--- src/rtl/mem_io_pkg.sv ---
// mem_io_pkg: shared constants and types for the CPU-side memory/I-O responder.
//   IO_BASE_HI      cpu_a[17:16] value that selects the I/O window (0x30000).
//   OFF_*           I/O register offsets, decoded from cpu_a[2:0].
//   sel_e           registered read-source select (RAM or I/O).
package mem_io_pkg;

  localparam logic [1:0] IO_BASE_HI = 2'b11;

  localparam logic [2:0] OFF_UART  = 3'd0;
  localparam logic [2:0] OFF_CLK   = 3'd4;
  localparam logic [2:0] OFF_SNAP1 = 3'd5;
  localparam logic [2:0] OFF_SNAP2 = 3'd6;
  localparam logic [2:0] OFF_SNAP3 = 3'd7;

  typedef enum logic {
    SEL_RAM,
    SEL_IO
  } sel_e;

endpackage

--- src/rtl/sync_fifo.sv ---
// sync_fifo: single-clock FIFO with occupancy count.
//   clk_in, rst_in  clock, asynchronous active-high reset (empties the FIFO).
//   push, din       write request/data; ignored when full unless a pop frees the slot.
//   pop, dout       read request/head data; pop ignored when empty, dout is 0 when empty.
//   empty, full     status flags.
//   count           number of stored entries (0..DEPTH).
// DEPTH must be a power of 2 so the pointers wrap naturally.
module sync_fifo #(
  parameter int unsigned WIDTH = 8,
  parameter int unsigned DEPTH = 16
) (
  input  logic                     clk_in,
  input  logic                     rst_in,
  input  logic                     push,
  input  logic                     pop,
  input  logic [WIDTH-1:0]         din,
  output logic [WIDTH-1:0]         dout,
  output logic                     empty,
  output logic                     full,
  output logic [$clog2(DEPTH):0]   count
);

  localparam int unsigned AW = $clog2(DEPTH);
  localparam logic [AW:0] FULL_CNT = DEPTH[AW:0];

  logic [WIDTH-1:0] r_mem [DEPTH];
  logic [AW-1:0]    r_rptr;
  logic [AW-1:0]    r_wptr;
  logic [AW:0]      r_count;

  logic w_do_push;
  logic w_do_pop;

  assign empty = (r_count == '0);
  assign full  = (r_count == FULL_CNT);
  assign count = r_count;

  // A pop in the same cycle frees the slot, so a push while full still lands.
  assign w_do_pop  = pop & ~empty;
  assign w_do_push = push & (~full | w_do_pop);

  always_ff @(posedge clk_in or posedge rst_in) begin
    if (rst_in) begin
      r_rptr  <= '0;
      r_wptr  <= '0;
      r_count <= '0;
    end else begin
      if (w_do_push) r_wptr <= r_wptr + 1'b1;
      if (w_do_pop)  r_rptr <= r_rptr + 1'b1;
      case ({w_do_push, w_do_pop})
        2'b10:   r_count <= r_count + 1'b1;
        2'b01:   r_count <= r_count - 1'b1;
        default: r_count <= r_count;
      endcase
    end
  end

  // Storage needs no reset; dout is masked while empty.
  always_ff @(posedge clk_in) begin
    if (w_do_push) r_mem[r_wptr] <= din;
  end

  assign dout = empty ? '0 : r_mem[r_rptr];

endmodule

--- src/rtl/mem_io_ctrl.sv ---
// mem_io_ctrl: responder for the CPU byte memory bus.
//   clk_in, rst_in, rdy_in          clock, async active-high reset, global CPU ready.
//   cpu_a, cpu_wdata, cpu_wr        CPU request; cpu_rdata returned one cycle later.
//   io_buffer_full                  TX FIFO is within FULL_MARGIN slots of full.
//   ram_a, ram_wdata, ram_we        external 128KB RAM (combinational from the request).
//   ram_rdata                       RAM read data, one cycle after the address.
//   tx_data, tx_valid, tx_ready     UART transmit stream (from TX FIFO).
//   rx_data, rx_valid, rx_ready     UART receive stream (into RX FIFO).
//   program_stop, tx_overflow       sticky status flags.
// I/O window at cpu_a[17:16]==2'b11, register offset cpu_a[2:0]:
//   0 rd: pop RX byte (0 when empty)   0 wr: push TX byte (0x00 filtered)
//   4 rd: counter[7:0] + snapshot       4 wr: set program_stop, push 0x00
//   5..7 rd: snapshot bytes 1..3
module mem_io_ctrl
  import mem_io_pkg::*;
#(
  parameter int unsigned TX_DEPTH    = 16,
  parameter int unsigned RX_DEPTH    = 8,
  parameter int unsigned FULL_MARGIN = 4
) (
  input  logic        clk_in,
  input  logic        rst_in,
  input  logic        rdy_in,
  input  logic [31:0] cpu_a,
  input  logic [7:0]  cpu_wdata,
  input  logic        cpu_wr,
  output logic [7:0]  cpu_rdata,
  output logic        io_buffer_full,
  output logic [16:0] ram_a,
  output logic [7:0]  ram_wdata,
  output logic        ram_we,
  input  logic [7:0]  ram_rdata,
  output logic [7:0]  tx_data,
  output logic        tx_valid,
  input  logic        tx_ready,
  input  logic [7:0]  rx_data,
  input  logic        rx_valid,
  output logic        rx_ready,
  output logic        program_stop,
  output logic        tx_overflow
);

  localparam int unsigned TXCW = $clog2(TX_DEPTH) + 1;
  localparam int unsigned RXCW = $clog2(RX_DEPTH) + 1;
  localparam logic [TXCW-1:0] TX_FULL_TH = TXCW'(TX_DEPTH - FULL_MARGIN);

  // Registers
  sel_e        r_sel;
  logic [7:0]  r_io_rdata;
  logic [31:0] r_cnt;
  logic [31:0] r_snap;
  logic        r_stop;
  logic        r_ovf;

  // Decode
  logic        w_io_sel;
  logic [2:0]  w_off;
  logic        w_rd_io;
  logic        w_wr_io;
  logic [7:0]  w_io_rdata;

  // FIFO wiring
  logic            w_tx_push_req;
  logic            w_tx_pop;
  logic            w_tx_drop;
  logic [7:0]      w_tx_din;
  logic [7:0]      w_tx_dout;
  logic            w_tx_empty;
  logic            w_tx_full;
  logic [TXCW-1:0] w_tx_count;

  logic            w_rx_push;
  logic            w_rx_pop;
  logic [7:0]      w_rx_dout;
  logic            w_rx_empty;
  logic            w_rx_full;
  logic [RXCW-1:0] w_rx_count;

  logic            w_unused;

  assign w_io_sel = (cpu_a[17:16] == IO_BASE_HI);
  assign w_off    = cpu_a[2:0];
  assign w_rd_io  = rdy_in & w_io_sel & ~cpu_wr;
  assign w_wr_io  = rdy_in & w_io_sel & cpu_wr;

  // RAM path is purely combinational; the RAM registers the address itself.
  assign ram_a     = cpu_a[16:0];
  assign ram_wdata = cpu_wdata;
  assign ram_we    = cpu_wr & rdy_in & ~w_io_sel;

  // TX push: UART data (non-zero only) or the stop marker, blocked once stopped.
  assign w_tx_push_req = w_wr_io & ~r_stop &
                         (((w_off == OFF_UART) & (cpu_wdata != 8'h00)) | (w_off == OFF_CLK));
  assign w_tx_din      = (w_off == OFF_CLK) ? 8'h00 : cpu_wdata;
  assign w_tx_pop      = ~w_tx_empty & tx_ready;
  assign w_tx_drop     = w_tx_push_req & w_tx_full & ~w_tx_pop;

  // The FIFO ignores a pop while empty, so reads of an empty RX return 0 with no pop.
  assign w_rx_pop  = w_rd_io & (w_off == OFF_UART);
  assign w_rx_push = rx_valid & ~w_rx_full;

  assign tx_valid       = ~w_tx_empty;
  assign tx_data        = w_tx_dout;
  assign rx_ready       = ~w_rx_full;
  assign io_buffer_full = (w_tx_count >= TX_FULL_TH);
  assign program_stop   = r_stop;
  assign tx_overflow    = r_ovf;

  assign cpu_rdata = (r_sel == SEL_RAM) ? ram_rdata : r_io_rdata;

  always_comb begin
    w_io_rdata = 8'h00;
    if (w_io_sel && !cpu_wr) begin
      case (w_off)
        OFF_UART:  w_io_rdata = w_rx_dout;
        OFF_CLK:   w_io_rdata = r_cnt[7:0];
        OFF_SNAP1: w_io_rdata = r_snap[15:8];
        OFF_SNAP2: w_io_rdata = r_snap[23:16];
        OFF_SNAP3: w_io_rdata = r_snap[31:24];
        default:   w_io_rdata = 8'h00;
      endcase
    end
  end

  // Read-return pipeline; holds while the CPU is stalled.
  always_ff @(posedge clk_in or posedge rst_in) begin
    if (rst_in) begin
      r_sel      <= SEL_RAM;
      r_io_rdata <= 8'h00;
    end else if (rdy_in) begin
      r_sel      <= w_io_sel ? SEL_IO : SEL_RAM;
      r_io_rdata <= w_io_rdata;
    end
  end

  // Cycle counter and its snapshot; reading byte 0 freezes all four bytes.
  always_ff @(posedge clk_in or posedge rst_in) begin
    if (rst_in) begin
      r_cnt  <= 32'h0;
      r_snap <= 32'h0;
    end else begin
      if (rdy_in) r_cnt <= r_cnt + 32'h1;
      if (w_rd_io && (w_off == OFF_CLK)) r_snap <= r_cnt;
    end
  end

  always_ff @(posedge clk_in or posedge rst_in) begin
    if (rst_in) begin
      r_stop <= 1'b0;
      r_ovf  <= 1'b0;
    end else begin
      if (w_wr_io && (w_off == OFF_CLK)) r_stop <= 1'b1;
      if (w_tx_drop) r_ovf <= 1'b1;
    end
  end

  sync_fifo #(
    .WIDTH (8),
    .DEPTH (TX_DEPTH)
  ) u_tx_fifo (
    .clk_in (clk_in),
    .rst_in (rst_in),
    .push   (w_tx_push_req),
    .pop    (w_tx_pop),
    .din    (w_tx_din),
    .dout   (w_tx_dout),
    .empty  (w_tx_empty),
    .full   (w_tx_full),
    .count  (w_tx_count)
  );

  sync_fifo #(
    .WIDTH (8),
    .DEPTH (RX_DEPTH)
  ) u_rx_fifo (
    .clk_in (clk_in),
    .rst_in (rst_in),
    .push   (w_rx_push),
    .pop    (w_rx_pop),
    .din    (rx_data),
    .dout   (w_rx_dout),
    .empty  (w_rx_empty),
    .full   (w_rx_full),
    .count  (w_rx_count)
  );

  assign w_unused = ^{cpu_a[31:18], w_rx_count, w_rx_empty};

endmodule

--- config.mk ---
export PLATFORM = asap7
export DESIGN_NAME = mem_io_ctrl
export DESIGN_NICKNAME = d
export VERILOG_FILES = /design/src/rtl/mem_io_pkg.sv /design/src/rtl/sync_fifo.sv /design/src/rtl/mem_io_ctrl.sv
export SDC_FILE = /design/constraint.sdc
export NUM_CORES = 1
export LEC_CHECK = 0
export ABC_AREA = 1
export BUFFER_PORTS_ARGS = -buffer_cell BUFx4_ASAP7_75t_R
export CAP_MARGIN = 5
export CORE_ASPECT_RATIO = 0.9
export CORE_MARGIN = 1
export CORE_UTILIZATION = 45
export CORNER = BC
export CTS_BUF_LIST = BUFx8_ASAP7_75t_R
export DETAILED_ROUTE_END_ITERATION = 12
export SETUP_SLACK_MARGIN = 30.0
export SLEW_MARGIN = 40
export SYNTH_ARGS = -nofsm -noshare
export SYNTH_HDL_FRONTEND = slang
export SYNTH_SLANG_ARGS = --single-unit
--- constraint.sdc ---
# times in ps, capacitances in fF
create_clock -name clk_in -period 625 [get_ports clk_in]
set_clock_uncertainty 10 [all_clocks]
set_input_delay 31.25 -clock clk_in [delete_from_list [all_inputs] [get_ports clk_in]]
set_output_delay 31.25 -clock clk_in [all_outputs]
set_load 1 [all_outputs]
==> results of run 1 <==
==> layout make-up <==
cell class	instances	share of cell area
clock inverters	17	0.00397
well taps	152	0.0189
inverters	147	0.0281
clock buffers	46	0.0343
repair buffers	109	0.0443
flip-flops and latches	282	0.384
multi-input cells	1089	0.470
tie cells	90	0.0168
==> sequential cells by signal, summed over array words and instances (netlist names), 3 cells and up <==
signal            flops
u_tx_fifo.r_mem     128
u_rx_fifo.r_mem      64
r_cnt                32
r_snap               24
r_io_rdata            8
u_tx_fifo.count       5
u_rx_fifo.count       4
u_tx_fifo.r_rptr      4
u_tx_fifo.r_wptr      4
u_rx_fifo.r_rptr      3
u_rx_fifo.r_wptr      3
==> worst min path at each step <==
stage / end / slack (ps) / depth (start not counted)
after floorplan: u_rx_fifo.r_mem[2][1]$_DFFE_PP_ / 24 / 1
after global placement: u_rx_fifo.r_mem[2][1]$_DFFE_PP_ / 25 / 1
after detailed placement: u_rx_fifo.r_mem[2][7]$_DFFE_PP_ / 25 / 1
after CTS: r_cnt[14]$_DFFE_PP0P_ / 3 / 3
after global routing: r_cnt[14]$_DFFE_PP0P_ / 5 / 3
final: r_cnt[14]$_DFFE_PP0P_ / 6 / 3
==> report_power, final <==
| group | internal (mW) | switching (mW) |
|---|---|---|
| Sequential | 0.909 | 0.132 |
| Clock | 0.339 | 0.262 |
| Combinational | 0.514 | 0.553 |
==> worst max-delay path: stages (launching register included) <==
cell and delay, ps:
DFFASRHQNx1 39, BUFx3 31, INVx1 39, BUFx3 36, AO21x1 24, AO21x1 18, AO21x1 16, AO21x1 19
AOI21x1 10, BUFx4 21
==> per-layer routing <==
layer / part of all wire / global-route usage / up-vias
M1: - / - / 5560
M2: 0.42 / 0.240 / 8113
M6: 0.0011 / 0.00118 / 0
M4: 0.074 / 0.0219 / 107
M3: 0.48 / 0.187 / 631
M7: 0 / 0 / -
M5: 0.019 / 0.0189 / 12
==> cell usage after synthesis (all sizes together) <==
cell	instances
AND5	17
NAND2	133
AOI21	33
OR2	13
AND4	5
DFFHQN	192
AND3	48
DFFASRHQN	90
NOR3	3
OA21	49
AO21	359
XOR2	40
BUF	130
AOI22	8
OR5	1
FA	4
AND2	35
XNOR2	2
NOR2	163
INV	147
OAI21	123
TIEHI	1
NAND3	45
OA22	8
==> through the flow <==
step,instance area (um^2),instances,hold WS (ps)
floorplan,221,1738,23.7
global placement,223,1837,24.5
detailed placement,223,1839,24.7
CTS,235,1930,2.95
global route,235,1932,4.55
finish,235,1932,6.07
==> logic make-up after synthesis <==
logic type | Yosys count
buf+inv | 277
simple gates | 463
fa+ha+maj | 4
xor+xnor | 42
compound gates | 580
other cells | 1
flops | 282
==> flow_metrics.env, run 1 <==
export IMPL_start_util=0.458
export IMPL_synthAdderAreaFrac=0.00376
export IMPL_fmax_mhz=2550
export IMPL_wl_per_cell_um=2.39
export IMPL_r2r_cells=7
export IMPL_grt_overflow_total=0
export IMPL_relSlewSlack=0.438
export IMPL_drc=0
export IMPL_multi_input_area_um2=110
export IMPL_fill_cells=2470
export IMPL_hold_buffers=28
export IMPL_core_um2=474
export IMPL_synth_compound_area_share=0.262
export IMPL_reg2reg_to="u_tx_fifo.r_mem[9][5]$_DFFE_PP_"
export IMPL_fin_util=0.495
export IMPL_gp_congestion=0.571
export IMPL_ys_warn_count=1
export IMPL_clk_latency_ps=64
export IMPL_drt_vias_per_instance=7.47
export IMPL_grt_use_total=0.0961
export IMPL_syn_instance_count=1649
export IMPL_peakVddDrop_v=0.00300
export IMPL_cts_sinks=282
export IMPL_final_nets=1820
export IMPL_setup_violations=0
export IMPL_cts_resized=0
export IMPL_grt_max_degree=66
export IMPL_synth_top_cell_by_area="DFFHQNx1"
export IMPL_ys_seq_area_frac=0.414
export IMPL_hold_class="in2reg"
export IMPL_ant_nets=0
export IMPL_synth_area_leaders="DFFHQNx1, DFFASRHQNx1, AO21x1, OAI21x1, NOR2x1"
export IMPL_drt_iter0_markers=308
export IMPL_synth_top_area_frac=0.258
export IMPL_synth_distinct_cells=35
export IMPL_chipHeight_um=22.9
export IMPL_crit_end="tx_data[1]"
export IMPL_wl_m3_mm=2.22
export IMPL_cts_setup_buffers=0
export IMPL_grt_first_pass_wirelength_mm=7.14
export IMPL_die_w_um=25.2
export IMPL_syn_avg_cell_area_um2=0.132
export IMPL_layout_commonest_cell="AO21x1"
export IMPL_end_kind="output pin"
export IMPL_dieArea_um2=575
export IMPL_crit_start="u_tx_fifo.r_rptr[1]$_DFFE_PP0P_"
export IMPL_drive_gt1_frac=0.189
export IMPL_clockBufferDepth=3
export IMPL_cts_root_buffer="BUFx8"
export IMPL_finalWirelength_mm=4.62
export IMPL_num_io_pins=109
export IMPL_dp_slack_ps=307
export IMPL_rows=76
export IMPL_power_density_nw_per_um2=11500
export IMPL_rsz0062_at_grt="no"
export IMPL_worst_slew_pin_slew_ps=180
export IMPL_slew_violations=0
export IMPL_hold_viol_final=0
export IMPL_arrival_ps=352
export IMPL_layout_common_cells="AO21x1, DFFHQNx1, NOR2x1, INVx1, NAND2x1"
export IMPL_synth_comb_area_leader="compound AO/OA/AOI/OAI gates"
export IMPL_setup_ws_ps=232
export IMPL_numCtsBuffers=35
export IMPL_cap_violations=0
export IMPL_fin_setup_tns_ps=0
export IMPL_vias=14400
export IMPL_wl_m4_um=343
export IMPL_cts_tree="built"
export IMPL_ys_ff_latch=282
export IMPL_dr_pass1_iters=4
export IMPL_path_class="reg2out"
export IMPL_power_mw=2.71
export IMPL_required_ps=584
export IMPL_reg2reg_setup_slack_ps=302
export IMPL_area_delta_synth_final_pct=7.99
export IMPL_path_clk_slew_ps=12
export IMPL_critPathMaxFanout=35
export IMPL_h_tree_depth=2
export IMPL_hpwl_mm=3.02
export IMPL_crit_path_start_kind="flop"
export IMPL_synth_simple_area_share=0.211
export IMPL_antenna_cells=0
export IMPL_hp_start="rdy_in"
export IMPL_reg2reg_from="u_tx_fifo.count[2]$_DFFE_PP0P_"
export IMPL_syn_area_um2=217
export IMPL_regArea_um2=90.1
export IMPL_power_leakage_nw=134
export IMPL_portBuffers=68
export IMPL_period_share=0.629
export IMPL_grt_pass1_vias=13100
export IMPL_m2_length_mm=1.96
export IMPL_fin_crit_ps=393
export IMPL_synth_xor_area_frac=0.0310
export IMPL_status="complete, no violations"
Power figures use the tool's default switching activity.
==> inputs of run 2 (changes only) <==
--- a/config.mk
+++ b/config.mk
@@ -14,6 +14,7 @@
 export CORNER = BC
 export CTS_BUF_LIST = BUFx8_ASAP7_75t_R
 export DETAILED_ROUTE_END_ITERATION = 12
+export PLACE_DENSITY = 0.67
 export SETUP_SLACK_MARGIN = 30.0
 export SLEW_MARGIN = 40
 export SYNTH_ARGS = -nofsm -noshare
==> constraint.sdc (replaced) <==
# times in ps, capacitances in fF
create_clock -name clk_in -period 330 [get_ports clk_in]
set_clock_uncertainty 10 [all_clocks]
set_input_delay 16.5 -clock clk_in [delete_from_list [all_inputs] [get_ports clk_in]]
set_output_delay 16.5 -clock clk_in [all_outputs]
set_load 1 [all_outputs]
==> flow_metrics.env, run 2 (synthesis gave the netlist of run 1 again) <==
export IMPL_grt_pass1_vias=13500
export IMPL_finalNonFillerCells=1993
export IMPL_setup_violations=0
export IMPL_reg2reg_from="u_tx_fifo.count[2]$_DFFE_PP0P_"
export IMPL_cts_tree="built"
export IMPL_worst_slew_pin_slew_ps=140
export IMPL_grt_max_degree=66
export IMPL_peakVddDrop_v=0.00584
export IMPL_dieArea_um2=575
export IMPL_fin_util=0.506
export IMPL_cp_slowest_cell="DFFASRHQNx1"
export IMPL_hpwl_mm=3.07
export IMPL_r2r_cells=13
export IMPL_hold_class="in2reg"
export IMPL_setup_ws_ps=36.3
export IMPL_fin_area_um2=240
export IMPL_arrival_ps=267
export IMPL_num_io_pins=109
export IMPL_antenna_cells=0
export IMPL_cap_violations=0
export IMPL_drt_vias_per_instance=7.35
export IMPL_crit_family="compound AO/OA/AOI/OAI gates"
export IMPL_largest_reg_flops=128
export IMPL_biggestRegsByFlops="u_tx_fifo.r_mem (128), u_rx_fifo.r_mem (64), r_cnt (32)"
export IMPL_fill_cells=2316
export IMPL_top_register="u_tx_fifo.r_mem"
export IMPL_fin_crit_ps=294
export IMPL_relSlewSlack=0.561
export IMPL_period_share=0.890
export IMPL_clk_latency_ps=63
export IMPL_core_um2=474
export IMPL_slew_violations=0
export IMPL_power_mw=5.22
export IMPL_h_tree_depth=2
export IMPL_rows=76
export IMPL_chipHeight_um=22.9
export IMPL_dp_cells=1863
export IMPL_layout_commonest_cell="AO21x1"
export IMPL_worst_path_stages=8
export IMPL_reg2reg_to="u_tx_fifo.count[4]$_DFFE_PP0P_"
export IMPL_drt_iter0_markers=330
export IMPL_numCtsBuffers=35
export IMPL_path_clk_slew_ps=12
export IMPL_ant_nets=0
export IMPL_dp_slack_ps=37.9
export IMPL_power_density_nw_per_um2=21800
export IMPL_cts_sinks=282
export IMPL_final_nets=1881
export IMPL_critPathMaxStageDelay_ps=47
export IMPL_grt_use_total=0.0946
export IMPL_dpl_cell_area_um2=225
export IMPL_required_ps=304
export IMPL_die_w_um=25.2
export IMPL_fmax_mhz=3400
export IMPL_finalWirelength_mm=4.60
export IMPL_critPathMaxFanout=24
export IMPL_portBuffers=68
export IMPL_hold_viol_final=0
export IMPL_crit_start="u_tx_fifo.r_rptr[1]$_DFFE_PP0P_"
export IMPL_fin_setup_tns_ps=0
export IMPL_timing_hold_ws_ps=5.27
export IMPL_dr_pass1_iters=4
export IMPL_clockBufferDepth=3
export IMPL_cts_root_buffer="BUFx8"
export IMPL_reg2reg_setup_slack_ps=45
export IMPL_end_kind="output pin"
export IMPL_drive_gt1_frac=0.215
export IMPL_crit_end="tx_data[3]"
export IMPL_cp_cell_sequence="INVx2 > BUFx6f > AO21x1 > AO21x1 > AO21x1 > AO21x1 > AOI21x1 > BUFx4"
export IMPL_grt_first_pass_wirelength_mm=7.07
export IMPL_drc=0
export IMPL_vias=14600
export IMPL_cpMostUsedCell="AO21x1"
export IMPL_start_util=0.458
export IMPL_layout_common_cells="AO21x1, DFFHQNx1, NOR2x1, INVx1, NAND2x1"
export IMPL_path_buf_inv=3
export IMPL_wl_per_cell_um=2.31
export IMPL_crit_path_start_kind="flop"
export IMPL_power_leakage_nw=138
export IMPL_path_class="reg2out"
export IMPL_status="complete, no violations"
export IMPL_gp_congestion=0.583
export IMPL_rsz0062_at_grt="yes"
export IMPL_grt_overflow_total=0
export IMPL_area_delta_synth_final_pct=10.4
[run 2: area by class of cell]
cell class / instances / area, um^2 / share of cell area
Clock buffer: 43 / 7.52 / 0.0313
Clock inverter: 20 / 1.05 / 0.00437
Inverter: 147 / 6.68 / 0.0278
Multi-Input combinational cell: 1089 / 110 / 0.460
Sequential cell: 282 / 90.1 / 0.375
Tap cell: 152 / 4.43 / 0.0185
Tie cell: 90 / 3.94 / 0.0164
Timing Repair Buffer: 170 / 15.9 / 0.0664
[run 2: layer usage]
| metal | part of all wire | wire length [um] | GRT usage | vias up |
|---|---|---|---|---|
| M6 | 0 | 0 | 0.000428 | 0 |
| M1 | - | - | - | 5682 |
| M2 | 0.39 | 1800 | 0.223 | 8141 |
| M7 | 0 | 0 | 0 | - |
| M5 | 0.019 | 86 | 0.0161 | 8 |
| M3 | 0.51 | 2340 | 0.199 | 708 |
| M4 | 0.082 | 375 | 0.0200 | 107 |
[run 2: worst reg2reg max path, stage by stage (launching register included)]
cell,delay (ps)
DFFASRHQNx1,44
NAND2x1,18
NOR2x1,15
AO21x2,28
INVx2,13
NAND2x1,10
INVx1,18
FAx1,18
INVx1,19
AND3x1,22
OAI21x1,10
NAND2x1,12
NAND2x1,8
XOR2x2,24
[run 2: power breakdown]
part           internal, mW  switching [mW]
Clock                 0.604           0.489
Sequential             1.72           0.231
Combinational          1.07            1.11
Total                  3.39            1.83
[run 2: worst min path at each step]
stage / start / endpoint / slack [ps] / cells after the start
2_1_floorplan: rx_valid / u_rx_fifo.r_wptr[0]$_DFFE_PP0P_ / 22 / 2
3_3_place_gp: cpu_a[12] / ram_a[12] / 23 / 0
3_5_place_dp: cpu_a[12] / ram_a[12] / 23 / 0
4_1_cts: cpu_a[16] / r_sel$_DFFE_PP0P_ / 2 / 5
5_1_grt: cpu_a[16] / r_sel$_DFFE_PP0P_ / 3 / 5
6_report: cpu_a[16] / r_sel$_DFFE_PP0P_ / 5 / 5
[run 2: repair_timing]
action                     CTS  global route
setup buffers                0             4
pin swaps                    0             3
setup endpoints to repair    8            10
hold buffers                60             0
cloned                       0             3
resized for setup           10            23
hold endpoints to repair   139             0
==> inputs of run 3 (changes only) <==
--- a/config.mk
+++ b/config.mk
@@ -15,6 +15,7 @@
 export CTS_BUF_LIST = BUFx8_ASAP7_75t_R
 export DETAILED_ROUTE_END_ITERATION = 12
 export PLACE_DENSITY = 0.67
+export REMOVE_ABC_BUFFERS = 1
 export SETUP_SLACK_MARGIN = 30.0
 export SLEW_MARGIN = 40
 export SYNTH_ARGS = -nofsm -noshare
==> flow_metrics.env, run 3 (synthesis gave the netlist of run 1 again) <==
export IMPL_status="finished, violations left"
export IMPL_violations="negative setup slack"
export IMPL_rows=76
export IMPL_fin_crit_ps=331
export IMPL_power_switching_mw=1.80
export IMPL_timing_hold_ws_ps=4.02
export IMPL_p_seq_frac=0.377
export IMPL_gp_congestion=0.568
export IMPL_crit_path_start_kind="flop"
export IMPL_fin_setup_tns_ps=-0.653
export IMPL_dieArea_um2=575
export IMPL_drt_vias_per_instance=7.37
export IMPL_slew_violations=0
export IMPL_hold_class="in2reg"
export IMPL_pwr_share_clk=0.218
export IMPL_path_buf_inv=2
export IMPL_fin_util=0.504
export IMPL_core_um2=474
export IMPL_path_class="reg2out"
export IMPL_antenna_cells=0
export IMPL_power_mw=5.19
export IMPL_wl_per_cell_um=2.29
export IMPL_hold_viol_final=0
export IMPL_m2_length_mm=1.76
export IMPL_end_kind="output pin"
export IMPL_fill_cells=2375
export IMPL_power_leakage_nw=137
export IMPL_worst_slew_pin_slew_ps=144
export IMPL_arrival_ps=304
export IMPL_finalNonFillerCells=1983
export IMPL_wl_m4_um=352
export IMPL_grt_max_degree=66
export IMPL_layout_common_cells="AO21x1, DFFHQNx1, NOR2x1, INVx1, NAND2x1"
export IMPL_hpwl_mm=3.12
export IMPL_path_clk_slew_ps=12
export IMPL_setup_ws_ps=-0.653
export IMPL_rsz0062_at_grt="yes"
export IMPL_hold_depth=5
export IMPL_area_delta_synth_final_pct=9.97
export IMPL_fin_area_um2=239
export IMPL_cap_violations=0
export IMPL_vias=14600
export IMPL_finalWirelength_mm=4.54
export IMPL_die_w_um=25.2
export IMPL_drive_gt1_frac=0.212
export IMPL_cts_sinks=282
export IMPL_num_io_pins=109
export IMPL_critPathMaxStageDelay_ps=51
export IMPL_final_nets=1872
export IMPL_cp_slowest_cell="DFFASRHQNx1"
export IMPL_r2r_cells=13
export IMPL_numCtsBuffers=34
export IMPL_dp_slack_ps=33.0
export IMPL_cts_root_buffer="BUFx8"
export IMPL_crit_family="compound AO/OA/AOI/OAI gates"
export IMPL_power_frac_comb=0.404
export IMPL_fmax_mhz=3020
export IMPL_setup_violations=1
export IMPL_multi_input_area_um2=110
export IMPL_drc=0
export IMPL_h_tree_depth=2
export IMPL_ant_nets=0
export IMPL_power_density_nw_per_um2=21700
export IMPL_chipHeight_um=22.9
export IMPL_critPathMaxFanout=65
export IMPL_start_util=0.458
export IMPL_period_share=1.00
export IMPL_clockBufferDepth=3
export IMPL_dr_pass1_iters=4
export IMPL_grt_pass1_vias=13600
export IMPL_regArea_um2=90.1
export IMPL_reg2reg_setup_slack_ps=45
export IMPL_required_ps=304
export IMPL_dp_cells=1854
export IMPL_cts_tree="built"
export IMPL_top_register="u_tx_fifo.r_mem"
export IMPL_layout_commonest_cell="AO21x1"
export IMPL_biggestRegsByFlops="u_tx_fifo.r_mem (128), u_rx_fifo.r_mem (64), r_cnt (32)"
export IMPL_cpMostUsedCell="AO21x1"
export IMPL_largest_reg_flops=128
export IMPL_grt_use_total=0.0945
export IMPL_dpl_cell_area_um2=225
export IMPL_wl_m3_mm=2.27
export IMPL_internal_power_mw=3.39
export IMPL_grt_overflow_total=0
export IMPL_switching_share=0.347
export IMPL_peakVddDrop_v=0.00839
export IMPL_clk_latency_ps=63
export IMPL_grt_first_pass_wirelength_mm=7.10
export IMPL_drt_iter0_markers=346
export IMPL_cp_cell_sequence="BUFx10 > AO21x1 > AO21x1 > AO21x1 > AO21x1 > AOI21x1 > BUFx4"
export IMPL_relSlewSlack=0.551
export IMPL_portBuffers=68
export IMPL_worst_path_stages=7
[run 3: final timing paths]
kind | from | endpoint
max | u_tx_fifo.r_rptr[0]$_DFFE_PP0P_ | tx_data[3]
min | rdy_in | u_rx_fifo.r_rptr[0]$_DFFE_PP0P_
max reg2reg | u_tx_fifo.count[2]$_DFFE_PP0P_ | u_tx_fifo.count[4]$_DFFE_PP0P_
min reg2reg | u_rx_fifo.r_mem[6][3]$_DFFE_PP_ | u_rx_fifo.r_mem[6][3]$_DFFE_PP_
max in group asynchronous | rst_in | u_rx_fifo.r_wptr[2]$_DFFE_PP0P_
min in group asynchronous | rst_in | u_tx_fifo.count[2]$_DFFE_PP0P_
[run 3: worst reg2reg max path: stages, from the launching register on]
cell	delay (ps)
DFFASRHQNx1	45
NAND2x1	18
NOR2x1	15
AO21x2	28
INVx2	13
NAND2x1	10
INVx1	19
FAx1	18
INVx1	19
AND3x1	23
OAI21x1	10
NAND2x1	12
NAND2x1	8
XOR2x2	25
[run 3: final cells by class]
type	instances	share of cell area
clock inverters	14	0.00305
inverters	147	0.0277
flip-flops and latches	282	0.377
clock buffers	47	0.0344
tie cells	90	0.0165
repair buffers	162	0.0614
multi-input cells	1089	0.462
well taps	152	0.0185
[run 3: timing repair]
action / in CTS / in global routing
setup buffers: 3 / 0
endpoints found under the hold margin: 164 / 0
setup endpoints to repair: 8 / 11
pin swaps: 0 / 0
hold buffers: 65 / 0
gates resized for setup: 9 / 6
[run 3: power groups by stage]
stage / Clock, mW / Combinational, mW / Sequential, mW
after floorplan: 0 / 1.60 / 2.05
after global placement: 0 / 2.01 / 2.00
after detailed placement: 0 / 2.03 / 2.00
final: 1.13 / 2.10 / 1.96
after global routing: 1.18 / 2.19 / 1.98
after CTS: 1.14 / 2.10 / 1.96
[run 3: metal layers]
layer,global-route usage,part of all wire,up-vias
M7,0,0.00066,-
M6,0.00171,0.0020,4
M5,0.0238,0.032,18
M4,0.0204,0.078,146
M3,0.195,0.50,657
M2,0.220,0.39,8125
M1,-,-,5664
